===== src/rtl/common_fifo_2pop_pkg.sv =====
// Shared definitions for the dual-pop FIFO.
// Holds the pop-count encoding shared with the dual-issue decode stage
// (POP_NONE / POP_ONE / POP_TWO). It also holds a helper that turns a raw
// 2-bit pop request into the number of entries actually requested.
package common_fifo_2pop_pkg;

    localparam logic [1:0] POP_NONE = 2'd0;
    localparam logic [1:0] POP_ONE  = 2'd1;
    localparam logic [1:0] POP_TWO  = 2'd2;

    // Encoding 3 is not a legal request; it saturates to two pops.
    function automatic logic [1:0] clip_pop_req(input logic [1:0] pop_num);
        logic [1:0] req;
        case (pop_num)
            POP_NONE: req = POP_NONE;
            POP_ONE:  req = POP_ONE;
            POP_TWO:  req = POP_TWO;
            default:  req = POP_TWO;
        endcase
        return req;
    endfunction

endpackage


===== src/rtl/common_fifo_2pop_if.sv =====
// Handshake bundle for common_fifo_2pop.
// The slave side is the FIFO. The master side is the producer/consumer that
// pushes entries, observes the two head entries and requests pops.
//   flush, i_push_valid, i_push_data, i_pop_num : master -> FIFO
//   o_push_ready, o_head0_*, o_head1_*, o_count   : FIFO -> master
interface common_fifo_2pop_if
    import common_fifo_2pop_pkg::*;
#(
    parameter int FIFO_DATA_WIDTH = 32,
    parameter int FIFO_ADDR_WIDTH = 3
);
    logic                       flush;
    logic                       i_push_valid;
    logic                       o_push_ready;
    logic [FIFO_DATA_WIDTH-1:0] i_push_data;
    logic                       o_head0_valid;
    logic [FIFO_DATA_WIDTH-1:0] o_head0_data;
    logic                       o_head1_valid;
    logic [FIFO_DATA_WIDTH-1:0] o_head1_data;
    logic [1:0]                 i_pop_num;
    logic [FIFO_ADDR_WIDTH:0]   o_count;

    modport master (
        output flush, i_push_valid, i_push_data, i_pop_num,
        input  o_push_ready, o_head0_valid, o_head0_data,
               o_head1_valid, o_head1_data, o_count
    );

    modport slave (
        input  flush, i_push_valid, i_push_data, i_pop_num,
        output o_push_ready, o_head0_valid, o_head0_data,
               o_head1_valid, o_head1_data, o_count
    );
endinterface


===== src/rtl/common_dffram_3a1wb2r.sv =====
// Flip-flop RAM with three addresses: write port A with per-bit enables, and
// two combinational read ports B and C.
// Ports:
//   clk, reset       clock and synchronous active-high reset (contents := RAM_RESET_VALUE)
//   a_addr/a_we/a_bit_en/a_wdata   write port
//   b_addr/b_rdata, c_addr/c_rdata combinational read ports
module common_dffram_3a1wb2r
    import common_fifo_2pop_pkg::*;
#(
    parameter int                        RAM_DATA_WIDTH  = 32,
    parameter int                        RAM_ADDR_WIDTH  = 3,
    parameter logic [RAM_DATA_WIDTH-1:0] RAM_RESET_VALUE = {RAM_DATA_WIDTH{1'b0}}
) (
    input  logic                      clk,
    input  logic                      reset,
    input  logic [RAM_ADDR_WIDTH-1:0] a_addr,
    input  logic                      a_we,
    input  logic [RAM_DATA_WIDTH-1:0] a_bit_en,
    input  logic [RAM_DATA_WIDTH-1:0] a_wdata,
    input  logic [RAM_ADDR_WIDTH-1:0] b_addr,
    output logic [RAM_DATA_WIDTH-1:0] b_rdata,
    input  logic [RAM_ADDR_WIDTH-1:0] c_addr,
    output logic [RAM_DATA_WIDTH-1:0] c_rdata
);
    localparam int RAM_DEPTH = 1 << RAM_ADDR_WIDTH;

    logic [RAM_DATA_WIDTH-1:0] mem_r [RAM_DEPTH];

    // Storage array: reset to a known value, then bit-masked writes on port A.
    always_ff @(posedge clk) begin
        if (reset) begin
            for (int i = 0; i < RAM_DEPTH; i++) begin
                mem_r[i] <= RAM_RESET_VALUE;
            end
        end else if (a_we) begin
            mem_r[a_addr] <= (mem_r[a_addr] & ~a_bit_en) | (a_wdata & a_bit_en);
        end
    end

    assign b_rdata = mem_r[b_addr];
    assign c_rdata = mem_r[c_addr];

endmodule


===== src/rtl/common_fifo_2pop.sv =====
// Synchronous FIFO that pops up to two entries per cycle. The two oldest
// entries are presented combinationally from the RAM read ports. This module
// is the pointer/occupancy controller around common_dffram_3a1wb2r.
// Ports:
//   clk, reset  clock and synchronous active-high reset
//   fifo_if     slave side of common_fifo_2pop_if (push, heads, pop, flush, count)
module common_fifo_2pop
    import common_fifo_2pop_pkg::*;
#(
    parameter int FIFO_DATA_WIDTH = 32,
    parameter int FIFO_ADDR_WIDTH = 3
) (
    input  logic              clk,
    input  logic              reset,
    common_fifo_2pop_if.slave fifo_if
);
    localparam int                     DEPTH     = 1 << FIFO_ADDR_WIDTH;
    localparam logic [FIFO_ADDR_WIDTH:0] DEPTH_CNT = DEPTH[FIFO_ADDR_WIDTH:0];

    logic [FIFO_ADDR_WIDTH-1:0] wptr_r;
    logic [FIFO_ADDR_WIDTH-1:0] rptr_r;
    logic [FIFO_ADDR_WIDTH:0]   count_r;

    logic                       push_ready_s;
    logic                       push_fire_s;
    logic [FIFO_ADDR_WIDTH:0]   pop_req_s;
    logic [FIFO_ADDR_WIDTH:0]   pop_eff_s;
    logic [FIFO_ADDR_WIDTH-1:0] rptr_plus1_s;
    logic [FIFO_ADDR_WIDTH-1:0] wptr_nxt_s;
    logic [FIFO_ADDR_WIDTH-1:0] rptr_nxt_s;
    logic [FIFO_ADDR_WIDTH:0]   count_nxt_s;

    // Ready comes from registered occupancy only, so a same-cycle pop never
    // frees a slot for a same-cycle push.
    assign push_ready_s = (count_r != DEPTH_CNT);
    assign push_fire_s  = fifo_if.i_push_valid & push_ready_s & ~fifo_if.flush;
    assign rptr_plus1_s = rptr_r + {{(FIFO_ADDR_WIDTH-1){1'b0}}, 1'b1};

    // Pop clipping and next-state computation; flush discards everything.
    always_comb begin
        pop_req_s = (FIFO_ADDR_WIDTH+1)'(clip_pop_req(fifo_if.i_pop_num));
        // Over-pop is clipped to the current occupancy, so the count never underflows.
        if (count_r < pop_req_s) begin
            pop_eff_s = count_r;
        end else begin
            pop_eff_s = pop_req_s;
        end
        if (fifo_if.flush) begin
            wptr_nxt_s  = {FIFO_ADDR_WIDTH{1'b0}};
            rptr_nxt_s  = {FIFO_ADDR_WIDTH{1'b0}};
            count_nxt_s = {(FIFO_ADDR_WIDTH+1){1'b0}};
        end else begin
            wptr_nxt_s  = wptr_r + {{(FIFO_ADDR_WIDTH-1){1'b0}}, push_fire_s};
            rptr_nxt_s  = rptr_r + pop_eff_s[FIFO_ADDR_WIDTH-1:0];
            count_nxt_s = count_r + {{FIFO_ADDR_WIDTH{1'b0}}, push_fire_s} - pop_eff_s;
        end
    end

    // Pointer and occupancy registers.
    always_ff @(posedge clk) begin
        if (reset) begin
            wptr_r  <= {FIFO_ADDR_WIDTH{1'b0}};
            rptr_r  <= {FIFO_ADDR_WIDTH{1'b0}};
            count_r <= {(FIFO_ADDR_WIDTH+1){1'b0}};
        end else begin
            wptr_r  <= wptr_nxt_s;
            rptr_r  <= rptr_nxt_s;
            count_r <= count_nxt_s;
        end
    end

    common_dffram_3a1wb2r #(
        .RAM_DATA_WIDTH (FIFO_DATA_WIDTH),
        .RAM_ADDR_WIDTH (FIFO_ADDR_WIDTH),
        .RAM_RESET_VALUE({FIFO_DATA_WIDTH{1'b0}})
    ) u_ram (
        .clk     (clk),
        .reset   (reset),
        .a_addr  (wptr_r),
        .a_we    (push_fire_s),
        .a_bit_en({FIFO_DATA_WIDTH{1'b1}}),
        .a_wdata (fifo_if.i_push_data),
        .b_addr  (rptr_r),
        .b_rdata (fifo_if.o_head0_data),
        .c_addr  (rptr_plus1_s),
        .c_rdata (fifo_if.o_head1_data)
    );

    assign fifo_if.o_push_ready  = push_ready_s;
    assign fifo_if.o_head0_valid = (count_r != {(FIFO_ADDR_WIDTH+1){1'b0}});
    assign fifo_if.o_head1_valid = (count_r >= (FIFO_ADDR_WIDTH+1)'(2));
    assign fifo_if.o_count       = count_r;

endmodule


===== src/flat_wrapper.sv =====
// flat-port wrapper written by rule: the top's interface ports become plain ports
module common_fifo_2pop_flat import common_fifo_2pop_pkg::*;
#(
    parameter int FIFO_DATA_WIDTH = 32,
    parameter int FIFO_ADDR_WIDTH = 3
)
  (clk, reset, fifo_if_flush, fifo_if_i_push_valid, fifo_if_i_push_data, fifo_if_i_pop_num, fifo_if_o_push_ready, fifo_if_o_head0_valid, fifo_if_o_head0_data, fifo_if_o_head1_valid, fifo_if_o_head1_data, fifo_if_o_count);
  common_fifo_2pop_if #(.FIFO_DATA_WIDTH(FIFO_DATA_WIDTH), .FIFO_ADDR_WIDTH(FIFO_ADDR_WIDTH)) fifo_if_i ();
  input  logic clk;
  input  logic reset;
  input wire logic [$bits(fifo_if_i.flush)-1:0] fifo_if_flush;
  input wire logic [$bits(fifo_if_i.i_push_valid)-1:0] fifo_if_i_push_valid;
  input wire logic [$bits(fifo_if_i.i_push_data)-1:0] fifo_if_i_push_data;
  input wire logic [$bits(fifo_if_i.i_pop_num)-1:0] fifo_if_i_pop_num;
  output wire logic [$bits(fifo_if_i.o_push_ready)-1:0] fifo_if_o_push_ready;
  output wire logic [$bits(fifo_if_i.o_head0_valid)-1:0] fifo_if_o_head0_valid;
  output wire logic [$bits(fifo_if_i.o_head0_data)-1:0] fifo_if_o_head0_data;
  output wire logic [$bits(fifo_if_i.o_head1_valid)-1:0] fifo_if_o_head1_valid;
  output wire logic [$bits(fifo_if_i.o_head1_data)-1:0] fifo_if_o_head1_data;
  output wire logic [$bits(fifo_if_i.o_count)-1:0] fifo_if_o_count;
  assign fifo_if_i.flush = fifo_if_flush;
  assign fifo_if_i.i_push_valid = fifo_if_i_push_valid;
  assign fifo_if_i.i_push_data = fifo_if_i_push_data;
  assign fifo_if_i.i_pop_num = fifo_if_i_pop_num;
  assign fifo_if_o_push_ready = fifo_if_i.o_push_ready;
  assign fifo_if_o_head0_valid = fifo_if_i.o_head0_valid;
  assign fifo_if_o_head0_data = fifo_if_i.o_head0_data;
  assign fifo_if_o_head1_valid = fifo_if_i.o_head1_valid;
  assign fifo_if_o_head1_data = fifo_if_i.o_head1_data;
  assign fifo_if_o_count = fifo_if_i.o_count;
  common_fifo_2pop #(.FIFO_DATA_WIDTH(FIFO_DATA_WIDTH), .FIFO_ADDR_WIDTH(FIFO_ADDR_WIDTH)) u_core (.clk(clk), .reset(reset), .fifo_if(fifo_if_i));
endmodule

===== config.mk =====
export PLATFORM = ihp-sg13g2
export DESIGN_NAME = common_fifo_2pop_flat
export DESIGN_NICKNAME = d
export VERILOG_FILES = /design/src/rtl/common_fifo_2pop_pkg.sv /design/src/rtl/common_fifo_2pop_if.sv /design/src/rtl/common_dffram_3a1wb2r.sv /design/src/rtl/common_fifo_2pop.sv /design/src/flat_wrapper.sv
export SDC_FILE = /design/constraint.sdc
export NUM_CORES = 1
export LEC_CHECK = 0
export ABC_AREA = 0
export CORE_MARGIN = 25
export CORE_UTILIZATION = 25
export CTS_BUF_LIST = sg13g2_buf_16
export DETAILED_ROUTE_END_ITERATION = 10
export DONT_BUFFER_PORTS = 1
export PLACE_DENSITY = 0.45
export SLEW_MARGIN = 0
export SYNTH_ARGS = -nofsm -noshare
export SYNTH_HDL_FRONTEND = slang
export SYNTH_HIERARCHICAL = 1
export SYNTH_SLANG_ARGS = --single-unit

===== constraint.sdc =====
create_clock -name clk -period 1.4 [get_ports clk]
set_input_delay 0.14 -clock clk [delete_from_list [all_inputs] [get_ports clk]]
set_output_delay 0.14 -clock clk [all_outputs]
set_load 0.01 [all_outputs]

Yosys cells after proc, flatten, opt, wreduce, memory -nomap -nowiden
Memory sizes are Yosys's and may differ from the RTL's. A register that Yosys moved wholly into a read port is not among the register bits. Index checks and enable logic that the tools add are counted.

$add $sub $neg: 5. Magnitude comparators: 2. Eq/ne operators: 2. Muxes and demuxes: 11. Bitwise logic cells: 3. Reductions and logical operators: 4.

Operators by type and width (number): $mux 32 (1); $reduce_or 32->1 (1); $mux 1 (6); $mux 3 (2); $add 4x1->4 (1); $ge 4x2->1 const B (1); $lt 4x2->1 (1); $mux 4 (1); $ne 4x4->1 const B (1); $pmux 2 s2 (1); $reduce_bool 4->1 (1); $sub 4x4->4 (1); $add 3x1->3 (1); $add 3x1->3 const B (1); $add 3x3->3 (1); $and 1x1->1 (2); $eq 2x1->1 const B (1); $logic_not 2->1 (1); $reduce_or 2->1 (1); $not 1->1 (1).

Flip-flop bits (word level): 10. Bits in writable memories: 256. Input bits: 38. Output and inout port bits: 71. Logic and storage cells: 31. Memories: 1.

Memory list: u_core.u_ram.mem_r (depth 8, width 32, rd ports 2, clocked after memory_dff 1, wr ports 8, RTL line common_dffram_3a1wb2r.sv:27) `logic [RAM_DATA_WIDTH-1:0] mem_r [RAM_DEPTH];`.

Longest topological paths before layout
Gate-level depths: netlist of run 1.

Word-level depth: 8. Gate-level depth with buffers: 11. Gate-level depth less buffers: 7.

Hierarchy
The synthesis of run 1 kept the hierarchy.

Modules (own cells, without submodules): common_dffram_3a1wb2r (times used 1, cells an instance 1866, area each 34195.5 sq um, seq. area each 12541.1 sq um); common_fifo_2pop (times used 1, cells an instance 77, area each 1186.6 sq um, seq. area each 489.9 sq um).

Least setup slack after synthesis of run 1
OpenSTA, ideal clock, no wires.

Path type: reg-to-reg. Start point: reg u_core.count_r[2] (netlist: u_core/fifo_if.o_count[2]). End point: mem u_core.u_ram.mem_r[4][9]. Arrival: 1243 ps. Data required time: 1262 ps. Slack: 19 ps. Cell stages (with the launch flop): 11. Path buffers: 3. Clock period less this slack: 1381 ps. Cell sequence: dfrbpq_1 > nor2_1 > a21o_1 > inv_1 > nand2b_1 > buf_4 > buf_16 > nor3_2 > buf_8 > a21oi_2 > a221oi_1.

RTL lines: from (decl) (RTL line common_fifo_2pop.sv:22) `logic [FIFO_ADDR_WIDTH:0] count_r;`; from (signal assigned) (RTL line common_fifo_2pop.sv:64) `count_r <= {(FIFO_ADDR_WIDTH+1){1'b0}};`; from (signal assigned) (RTL line common_fifo_2pop.sv:68) `count_r <= count_nxt_s;`; to (decl) (RTL line common_dffram_3a1wb2r.sv:27).

Worst setup path in the final report of run 1
Start point: reg u_core.rptr_r[0]. End point: out fifo_if_o_head1_data[19].

Word-level cells in the longest chain between the ends: 2.

Ends and longest elaborated chain: from (decl) (RTL line common_fifo_2pop.sv:21) `logic [FIFO_ADDR_WIDTH-1:0] rptr_r;`; from (signal assigned) (RTL line common_fifo_2pop.sv:63) `rptr_r <= {FIFO_ADDR_WIDTH{1'b0}};`; from (signal assigned) (RTL line common_fifo_2pop.sv:67) `rptr_r <= rptr_nxt_s;`; $add 3x1->3 (RTL line common_fifo_2pop.sv:37) `assign rptr_plus1_s = rptr_r + {{(FIFO_ADDR_WIDTH-1){1'b0}}, 1'b1};`; net u_core.rptr_plus1_s[2] (RTL line common_fifo_2pop.sv:28) `logic [FIFO_ADDR_WIDTH-1:0] rptr_plus1_s;`; $mem_v2 8x32; to (decl) (RTL line flat_wrapper.sv:19) `output wire logic [$bits(fifo_if_i.o_head1_data)-1:0] fifo_if_o_head1_data;`.

The timed path passes the listed nets, and every way through them passes these cells.

==> results.yml, run 1 <==
outcome:
  status: "finished with violations"
  violations: "negative setup slack"
critical_path:
  cpLargestDelayFamily: "buffers and inverters"
  path_common_cell: "buf_16"
  crit_start: "u_core/rptr_r[0]"
  slowest_delay_ps: 220
  crit_chain: "nand2_2 > xnor2_1 > buf_2 > buf_16 > buf_16 > buf_1 > mux4_1 > mux2_2"
  worstPathRequired_ps: 1260
  crit_buf_inv: 4
  path_class: "register to output pin"
  start_kind: "register"
  critPathMaxFanout: 7
  cp.arrival_ps: 1390
  end_kind: "output pin"
  crit_slowest_cell: "dfrbpq_2"
  r2r-start: "u_core/fifo_if.o_count[3]"
finish:
  layout-drive-gt1-share: 0.168
  nNetsFinal: 2500
  area_growth_pct: 22.9
  antennaDiodeCount: 0
  fillers: 9192
  final_cell_area_mm2: 0.0435
  utilization: 0.310
clock_tree:
  cts_tree: "built"
  clock_sinks: 266
  cts-root-buf: "buf_16"
  cts_made_buffers: 43
  cts-htree-levels: 3
  clockBufferDepth: 3
  insertion_delay_ps: 280
  clkSlewWorstSetupHoldPaths_ps: 30
floorplanning:
  die_h_um: 426
  rows: 99
  dieWidth_um: 426
  core_mm2: 0.140
  ios: 109
  start_util: 0.252
  taps: 0
  die_area_mm2: 0.182
placement:
  dpl_cell_area_mm2: 0.0387
  gp_congestion: 0.492
  numPortBuffers: 0
  hpwlAfterDp_um: 79600
  pre_cts_ws_ps: -241
sta:
  drv_fanout: 0
  fin_crit_sh: 1.09
  slew_viol_final: 0
  fin_tns_setup_ps: -5530
  setup_violations: 109
  setup_ws_ps: -131
  fin_crit_ps: 1530
  tightestPinTransition_ps: 891
  holdWs_ps: 80.3
  finalClockSkew_ps: 6.81
  clock.fmax_mhz: 653
  relSlewSlack: 0.645
  rsz0062_at_grt: "yes"
  hold_viol_final: 0
pwr:
  pwr-share-clk: 0.397
  leakage_nw: 6340
  switching_share: 0.178
  p_seq_frac: 0.528
  power.internal_mw: 16.3
  combPwrFrac: 0.075
  switchingPower_mw: 3.54
  peakVddDrop_mv: 9.93
  powerDensity_mw_per_mm2: 456
synth:
  netlist_instances: 1943
  ys_ff_latch: 266
  seq_area_frac_synth: 0.368
  synth.area.top_cells: "dfrbpq_1 (37%), mux4_1 (15%), mux2_1 (8.6%), nand3_1 (5.3%), o21ai_1 (4.5%)"
  synth_cell_types: 40
  synth_top_cell_area_share: 0.368
  yosysWarnings: 5
  syn-cell-area_mm2: 0.0354
  yosysTopAreaCell: "dfrbpq_1"
  syn_avg_cell_area_um2: 18.2
  synthFlopType: "dfrbpq_1"
global_routing:
  grt_overflow_total: 0
  grt_pass1_wl_um: 146000
  grt_pass1_vias: 16900
  antenna_found_initial: 0
  grt_start_max_net_pins: 9
  track_usage: 0.0717
job:
  maxCapViolCount: 0
detailed_routing:
  wl_um: 103000
  routed-via-count: 16400
  vias_per_cell: 6.66
  firstDrtPassIters: 4
  dr.first_iter.drc_count: 955
  wl_metal3_um: 47600
  drtAntennaViolNets: 0
  wirelength_metal2_um: 53300
  drc: 0
  wire_per_inst_um: 41.7
  dr_wl_metal4_um: 2090
min_path:
  hp-class: "input pin to register"
  worstHoldStart: "fifo_if_i_push_data[17]"
power by group through the flow:
stage          clock [mW]  combinational (mW)  sequential, mW
2_1_floorplan           0                1.08            10.5
3_3_place_gp            0                1.32            10.5
3_5_place_dp            0                1.33            10.5
4_1_cts              7.93                1.42            10.5
5_1_grt              8.24                1.62            10.5
6_report             7.87                1.49            10.5
cells in the mapped netlist (5+ instances only):
| library cell | n |
|---|---|
| nand2_2 | 20 |
| a221oi_1 | 83 |
| buf_4 | 73 |
| buf_16 | 7 |
| mux4_1 | 137 |
| dfrbpq_1 | 266 |
| nand3b_1 | 11 |
| or2_1 | 10 |
| buf_1 | 51 |
| a21o_1 | 38 |
| buf_2 | 93 |
| and3_1 | 23 |
| nor3_1 | 5 |
| inv_1 | 27 |
| o21ai_1 | 175 |
| and2_1 | 28 |
| a22oi_1 | 14 |
| nor2_1 | 38 |
| buf_8 | 35 |
| nand2_1 | 157 |
| nand3_1 | 206 |
| mux2_1 | 168 |
| a21oi_1 | 109 |
| nor4_1 | 35 |
| a21oi_2 | 8 |
| nor2b_1 | 53 |
| nand2b_1 | 39 |
| xnor2_1 | 5 |
| nor2_2 | 5 |
through the flow:
stage	cells	total power [mW]
4_1_cts	2434	19.8
3_5_place_dp	2350	11.9
6_report	2467	19.8
2_1_floorplan	2280	11.6
3_3_place_gp	2350	11.9
5_1_grt	2467	20.3
flip-flops by register name, indices dropped and copies added, names as in the netlist:
| signal | cells |
|---|---|
| u_core/fifo_if.o_count | 4 |
| u_core/u_ram/mem_r | 256 |
| u_core/rptr_r | 3 |
| u_core/wptr_r | 3 |
worst reg2reg max path, delay by kind of cell (launching register included):
kind	cells	stage delay (ps)
buffers and inverters	5	470
and+or+nand+nor	3	420
AOI/OAI and AO/OA	3	280
DFF	1	180
cells by family after synthesis:
kind of cell | share of synthesized area
AND/OR/NAND/NOR | 0.163
AO/OA/AOI/OAI | 0.128
multiplexers | 0.235
buffers and inverters | 0.101
flip-flops | 0.368
XOR/XNOR | 0.00369
other | 0.000410
what timing repair did:
action / in CTS / in global routing
endpoints found under the setup margin: 313 / 315
resized for setup: 157 / 131
setup buffers: 34 / 40
hold buffers: 3 / 0
pin swaps: 7 / 13
hold endpoints to repair: 6 / 0
placed cells by master, fill, tap and decap left out, types with 104 or more instances in the layout:
master	count
nand2_1	119
mux2_1	118
a21oi_1	104
o21ai_1	175
nand3_1	206
tiehi	339
mux4_1	137
buf_1	185
dfrbpq_1	263
buf_8	104
path summary, 6_finish.rpt:
| check | slack (ps) | end | cells past startpoint |
|---|---|---|---|
| setup reg to reg | -70 | u_core/u_ram/mem_r[3][29] | 11 |
| hold / removal | 80 | u_core/u_ram/mem_r[3][17] | 2 |
| hold reg to reg | 320 | u_core/u_ram/mem_r[7][10] | 2 |
| setup / recovery | -130 | fifo_if_o_head1_data[19] | 8 |
layout make-up:
class	count	area (um^2)	area share
clock buffer	50	2270	0.0521
tie	339	2460	0.0566
timing repair buffer	396	6480	0.149
inverter	29	172	0.00396
sequential	266	13000	0.300
multi-input combinational	1387	19100	0.439
routing by layer:
layer   global-route usage  part of all wire
Metal2               0.168              0.52
Metal3               0.122              0.46
Metal4            0.000683             0.020
Metal5                   0          0.000029
No activity file was read; power rests on OpenSTA's default activity.
==> run 2: changes to the inputs <==
--- a/config.mk
+++ b/config.mk
@@ -7,4 +7,5 @@
 export LEC_CHECK = 0
 export ABC_AREA = 0
+export CAP_MARGIN = 20
 export CORE_MARGIN = 25
 export CORE_UTILIZATION = 25
==> constraint.sdc (replaced) <==
create_clock -name clk -period 1.4 [get_ports clk]
set_input_delay 0 -clock clk [delete_from_list [all_inputs] [get_ports clk]]
set_output_delay 0 -clock clk [all_outputs]
set_load 0.01 [all_outputs]
==> results.yml, run 2 (synthesis results as in run 1) <==
pwr:
  powerDensity_mw_per_mm2: 442
  leakage_nw: 6260
  peakVddDrop_mv: 13.7
detailed_routing:
  wire_per_inst_um: 42.1
  drtAntennaViolNets: 0
  dr_wl_metal4_um: 2720
  firstDrtPassIters: 4
  drc: 0
  vias_per_cell: 6.70
  wl_um: 106000
  wirelength_metal2_um: 53700
  routed-via-count: 16900
  wl_metal3_um: 49700
  dr.first_iter.drc_count: 1126
finish:
  utilization: 0.321
  area_growth_pct: 27.4
  antennaDiodeCount: 0
  mostFrequentLayoutCells: "tiehi (339), dfrbpq_1 (264), nand3_1 (206), buf_1 (199), o21ai_1 (175)"
  nNetsFinal: 2556
  largest_reg_flops: 256
  layout-drive-gt1-share: 0.204
  final_cell_area_mm2: 0.0451
  largest-register: "u_core/u_ram/mem_r"
  layout_commonest_cell: "tiehi"
placement:
  dpl_cell_area_mm2: 0.0388
  hpwlAfterDp_um: 81200
  numPortBuffers: 0
  pre_cts_ws_ps: -188
  gp_congestion: 0.482
global_routing:
  antenna_found_initial: 1
  track_usage: 0.0736
  grt_overflow_total: 0
  grt_start_max_net_pins: 9
  grt_pass1_vias: 17300
  grt_pass1_wl_um: 150000
floorplanning:
  die_area_mm2: 0.182
  dieWidth_um: 426
  rows: 99
  start_util: 0.252
  core_mm2: 0.140
  die_h_um: 426
  ios: 109
  taps: 0
clock_tree:
  cts_tree: "built"
  insertion_delay_ps: 280
  cts-htree-levels: 3
  cts_made_buffers: 43
  clockBufferDepth: 3
  cts-root-buf: "buf_16"
  clkSlewWorstSetupHoldPaths_ps: 30
  clock_sinks: 266
critical_path:
  cp.arrival_ps: 1580
  r2r_cells: 11
  end_kind: "register"
  r2r_setup_slack_ps: -60
  r2r-start: "u_core/fifo_if.o_count[3]"
  path_class: "register to register"
  worstPathRequired_ps: 1530
  rr_endpoint: "u_core/u_ram/mem_r[3][6]"
  start_kind: "register"
  critPathMaxFanout: 6
sta:
  drv_fanout: 0
  fin_crit_sh: 1.04
  holdWs_ps: 77.9
  tightestPinTransition_ps: 836
  hold_viol_final: 0
  finalClockSkew_ps: 6.17
  setup_violations: 65
  fin_crit_ps: 1460
  setup_ws_ps: -57.4
  clock.fmax_mhz: 686
  slew_viol_final: 0
  rsz0062_at_grt: "yes"
  relSlewSlack: 0.667
job:
  maxCapViolCount: 0
min_path:
  hp-class: "input pin to register"
  whs_endpoint: "u_core/u_ram/mem_r[2][30]"
  worstHoldStart: "fifo_if_i_push_data[30]"
  hold_path_depth: 3
outcome:
  violations: "negative setup slack"
  status: "finished with violations"
==> run 2: cell count changes in the layout (fill, tap and decap cells not counted), sizes merged <==
cell	before	now
dlygate4sd3	3	26
buf	443	476
==> run 2: worst max path at each step <==
stage                              start                         to  slack, ps
6_report       u_core/fifo_if.o_count[3]   u_core/u_ram/mem_r[3][6]        -60
5_1_grt        u_core/fifo_if.o_count[3]   u_core/u_ram/mem_r[3][3]       -170
4_1_cts                 u_core/rptr_r[0]   fifo_if_o_head1_data[20]       -100
3_5_place_dp   u_core/fifo_if.o_count[3]  u_core/u_ram/mem_r[3][18]       -190
3_3_place_gp   u_core/fifo_if.o_count[3]   u_core/u_ram/mem_r[6][2]       -140
2_1_floorplan  u_core/fifo_if.o_count[2]   u_core/u_ram/mem_r[4][9]         20
==> run 2: worst max-delay path, stage by stage (launching register included) <==
cell and delay (ps):
dfrbpq_1 170, nor2b_2 80, a21o_2 150, inv_4 50, nand3b_1 120, buf_2 150
buf_2 90, nor2_2 120, buf_2 140, buf_8 90, a21oi_2 30, a221oi_1 120
==> run 2: final cells by class <==
type                            count  area (um^2)
Clock buffer                       50         2270
Fill cell                        9157        95400
Inverter                           29          176
Multi-Input combinational cell   1387        19500
Sequential cell                   266        13000
Tie cell                          339         2460
Timing Repair Buffer              452         7660
==> run 2: power breakdown <==
group / internal, mW / total, mW / switching (mW)
Clock: 5.19 / 7.91 / 2.71
Sequential: 10.4 / 10.5 / 0.0604
Combinational: 0.724 / 1.57 / 0.841
==> run 2: metrics by stage <==
step / TNS [ps] / power, mW / instances
detailed placement: -17430 / 11.9 / 2369
finish: -1430 / 19.9 / 2523
floorplan: 0 / 11.6 / 2280
CTS: -3270 / 19.9 / 2489
global placement: -10930 / 11.9 / 2369
global route: -16930 / 20.4 / 2523
==> run 2: timing repair <==
action / in CTS / in global routing
cloned: 0 / 0
setup buffers: 47 / 38
hold buffers: 26 / 0
gates resized for setup: 221 / 174
endpoints found under the setup margin: 306 / 307
pin swaps: 17 / 26
endpoints found under the hold margin: 135 / 0
==> run 2: per-layer routing <==
metal / GRT usage / up-vias / part of all wire
Metal1: - / 8365 / -
Metal2: 0.171 / 8105 / 0.51
Metal3: 0.126 / 419 / 0.47
Metal4: 0.00150 / 8 / 0.026
Metal5: 0 / - / 0.00031
==> run 3: changes to the inputs <==
Settings changed: PLACE_DENSITY 0.45 to 0.43, SLEW_MARGIN 0 to 15.
Clock period 1.4 ns to 1.8 ns, I/O delays scaled along.
==> results.yml, run 3 (synthesis results as in run 1) <==
sta:
  fin_tns_setup_ps: 0
  drv_fanout: 0
  fin_crit_ps: 1620
  hold_viol_final: 0
  slew_viol_final: 0
  rsz0062_at_grt: "no"
  relSlewSlack: 0.671
  setup_violations: 0
  clock.fmax_mhz: 619
  tightestPinTransition_ps: 826
  finalClockSkew_ps: 5.43
  fin_crit_sh: 0.898
critical_path:
  start_kind: "register"
  crit_buf_inv: 3
  cp.arrival_ps: 1620
  cpLargestDelayFamily: "multiplexers"
  r2r-start: "u_core/wptr_r[1]"
  rr_endpoint: "u_core/u_ram/mem_r[2][0]"
  setup.worst_path.end: "fifo_if_o_head1_data[9]"
  crit_chain: "xnor2_1 > buf_4 > buf_8 > buf_1 > mux4_1 > mux2_1"
  crit_start: "u_core/rptr_r[2]"
  path_depth: 6
  worstPathRequired_ps: 1800
  crit_slowest_cell: "mux4_1"
  path_class: "register to output pin"
  end_kind: "output pin"
  slowest_delay_ps: 280
  critPathMaxFanout: 8
  r2r_cells: 7
  r2r_setup_slack_ps: 210
pwr:
  combPwrFrac: 0.070
  power.internal_mw: 12.6
  leakage_nw: 6470
  switching_share: 0.178
  fin_total_pwr_mw: 15.3
  p_seq_frac: 0.531
  peakVddDrop_mv: 9.20
  pwr-share-clk: 0.399
  switchingPower_mw: 2.73
  powerDensity_mw_per_mm2: 385
outcome:
  status: "finished, final reports clean"
global_routing:
  grt_start_max_net_pins: 9
  track_usage: 0.0719
  grt_overflow_total: 0
  grt_pass1_wl_um: 146000
  grt_pass1_vias: 16700
  antenna_found_initial: 0
finish:
  antennaDiodeCount: 0
  mostFrequentLayoutCells: "tiehi (339), dfrbpq_1 (265), nand3_1 (206), buf_1 (194), o21ai_1 (175)"
  nNetsFinal: 2428
  layout-drive-gt1-share: 0.0852
  layoutNonFillerInstCount: 2395
  largest_reg_flops: 256
  largest-register: "u_core/u_ram/mem_r"
  utilization: 0.283
  layout_commonest_cell: "tiehi"
  area_growth_pct: 12.4
placement:
  hpwlAfterDp_um: 79600
  gp_congestion: 0.484
  dp_cells: 2313
  numPortBuffers: 0
clock_tree:
  clock_sinks: 266
  clockBufferDepth: 3
  cts-htree-levels: 3
  cts-root-buf: "buf_16"
  cts_made_buffers: 43
  insertion_delay_ps: 280
  clkSlewWorstSetupHoldPaths_ps: 30
  cts_tree: "built"
floorplanning:
  start_util: 0.252
  die_area_mm2: 0.182
  dieWidth_um: 426
  rows: 99
  die_h_um: 426
  taps: 0
  ios: 109
  core_mm2: 0.140
detailed_routing:
  firstDrtPassIters: 5
  vias_per_cell: 6.76
  routed-via-count: 16200
  drc: 0
  drtAntennaViolNets: 0
  wl_um: 103000
  wire_per_inst_um: 43.0
  dr.first_iter.drc_count: 886
min_path:
  hp-class: "input pin to register"
job:
  maxCapViolCount: 0
run 3: worst min-delay path: stages:
cell and delay [ps]:
nand2b_1 200, nand2_2 60, o21ai_1 50
run 3: cell type report:
class	instances	area [um^2]
Fill cell	9398	101000
Sequential cell	266	13000
Clock buffer	50	2270
Timing Repair Buffer	324	3060
Multi-Input combinational cell	1387	18800
Inverter	29	169
Tie cell	339	2460
run 3: worst min-delay path by stage:
stage	start	endpoint	slack, ps	cells past startpoint
after floorplan	fifo_if_i_push_valid	u_core/wptr_r[0]	160	3
after global placement	reset	u_core/u_ram/mem_r[1][19]	150	2
after detailed placement	reset	u_core/u_ram/mem_r[1][19]	150	2
after CTS	fifo_if_i_push_data[5]	u_core/u_ram/mem_r[4][5]	0.6	3
after global routing	fifo_if_i_push_data[5]	u_core/u_ram/mem_r[5][5]	20	3
final	fifo_if_i_push_data[5]	u_core/u_ram/mem_r[4][5]	80	3
run 3: timing repair:
action	in CTS	in global routing
pin swaps	2	3
hold buffers	26	0
resized for setup	4	11
endpoints found under the setup margin	53	83
setup buffers	2	4
hold endpoints to repair	135	0
run 3: power groups by stage:
| stage | combinational (mW) | clock, mW | sequential [mW] |
|---|---|---|---|
| 3_3_place_gp | 0.994 | 0 | 8.20 |
| 4_1_cts | 1.04 | 6.17 | 8.13 |
| 2_1_floorplan | 0.840 | 0 | 8.18 |
| 6_report | 1.08 | 6.10 | 8.13 |
| 3_5_place_dp | 0.996 | 0 | 8.20 |
| 5_1_grt | 1.17 | 6.40 | 8.13 |
run 3: metrics by stage:
stage	hold WS, ps	area [um^2]	setup WS [ps]
3_3_place_gp	151	37000	26.8
6_report	76.6	39800	184
2_1_floorplan	163	37800	419
3_5_place_dp	152	37000	-9.40
4_1_cts	0.604	39700	7.18
5_1_grt	15.2	39800	0.603
run 3: routing by layer:
metal / part of all wire / vias up / GRT usage / wire, um
Metal5: 0.00030 / - / 0 / 31
Metal4: 0.020 / 4 / 0.000410 / 2020
Metal3: 0.47 / 272 / 0.123 / 48500
Metal2: 0.51 / 7820 / 0.168 / 52300
Metal1: - / 8095 / - / -
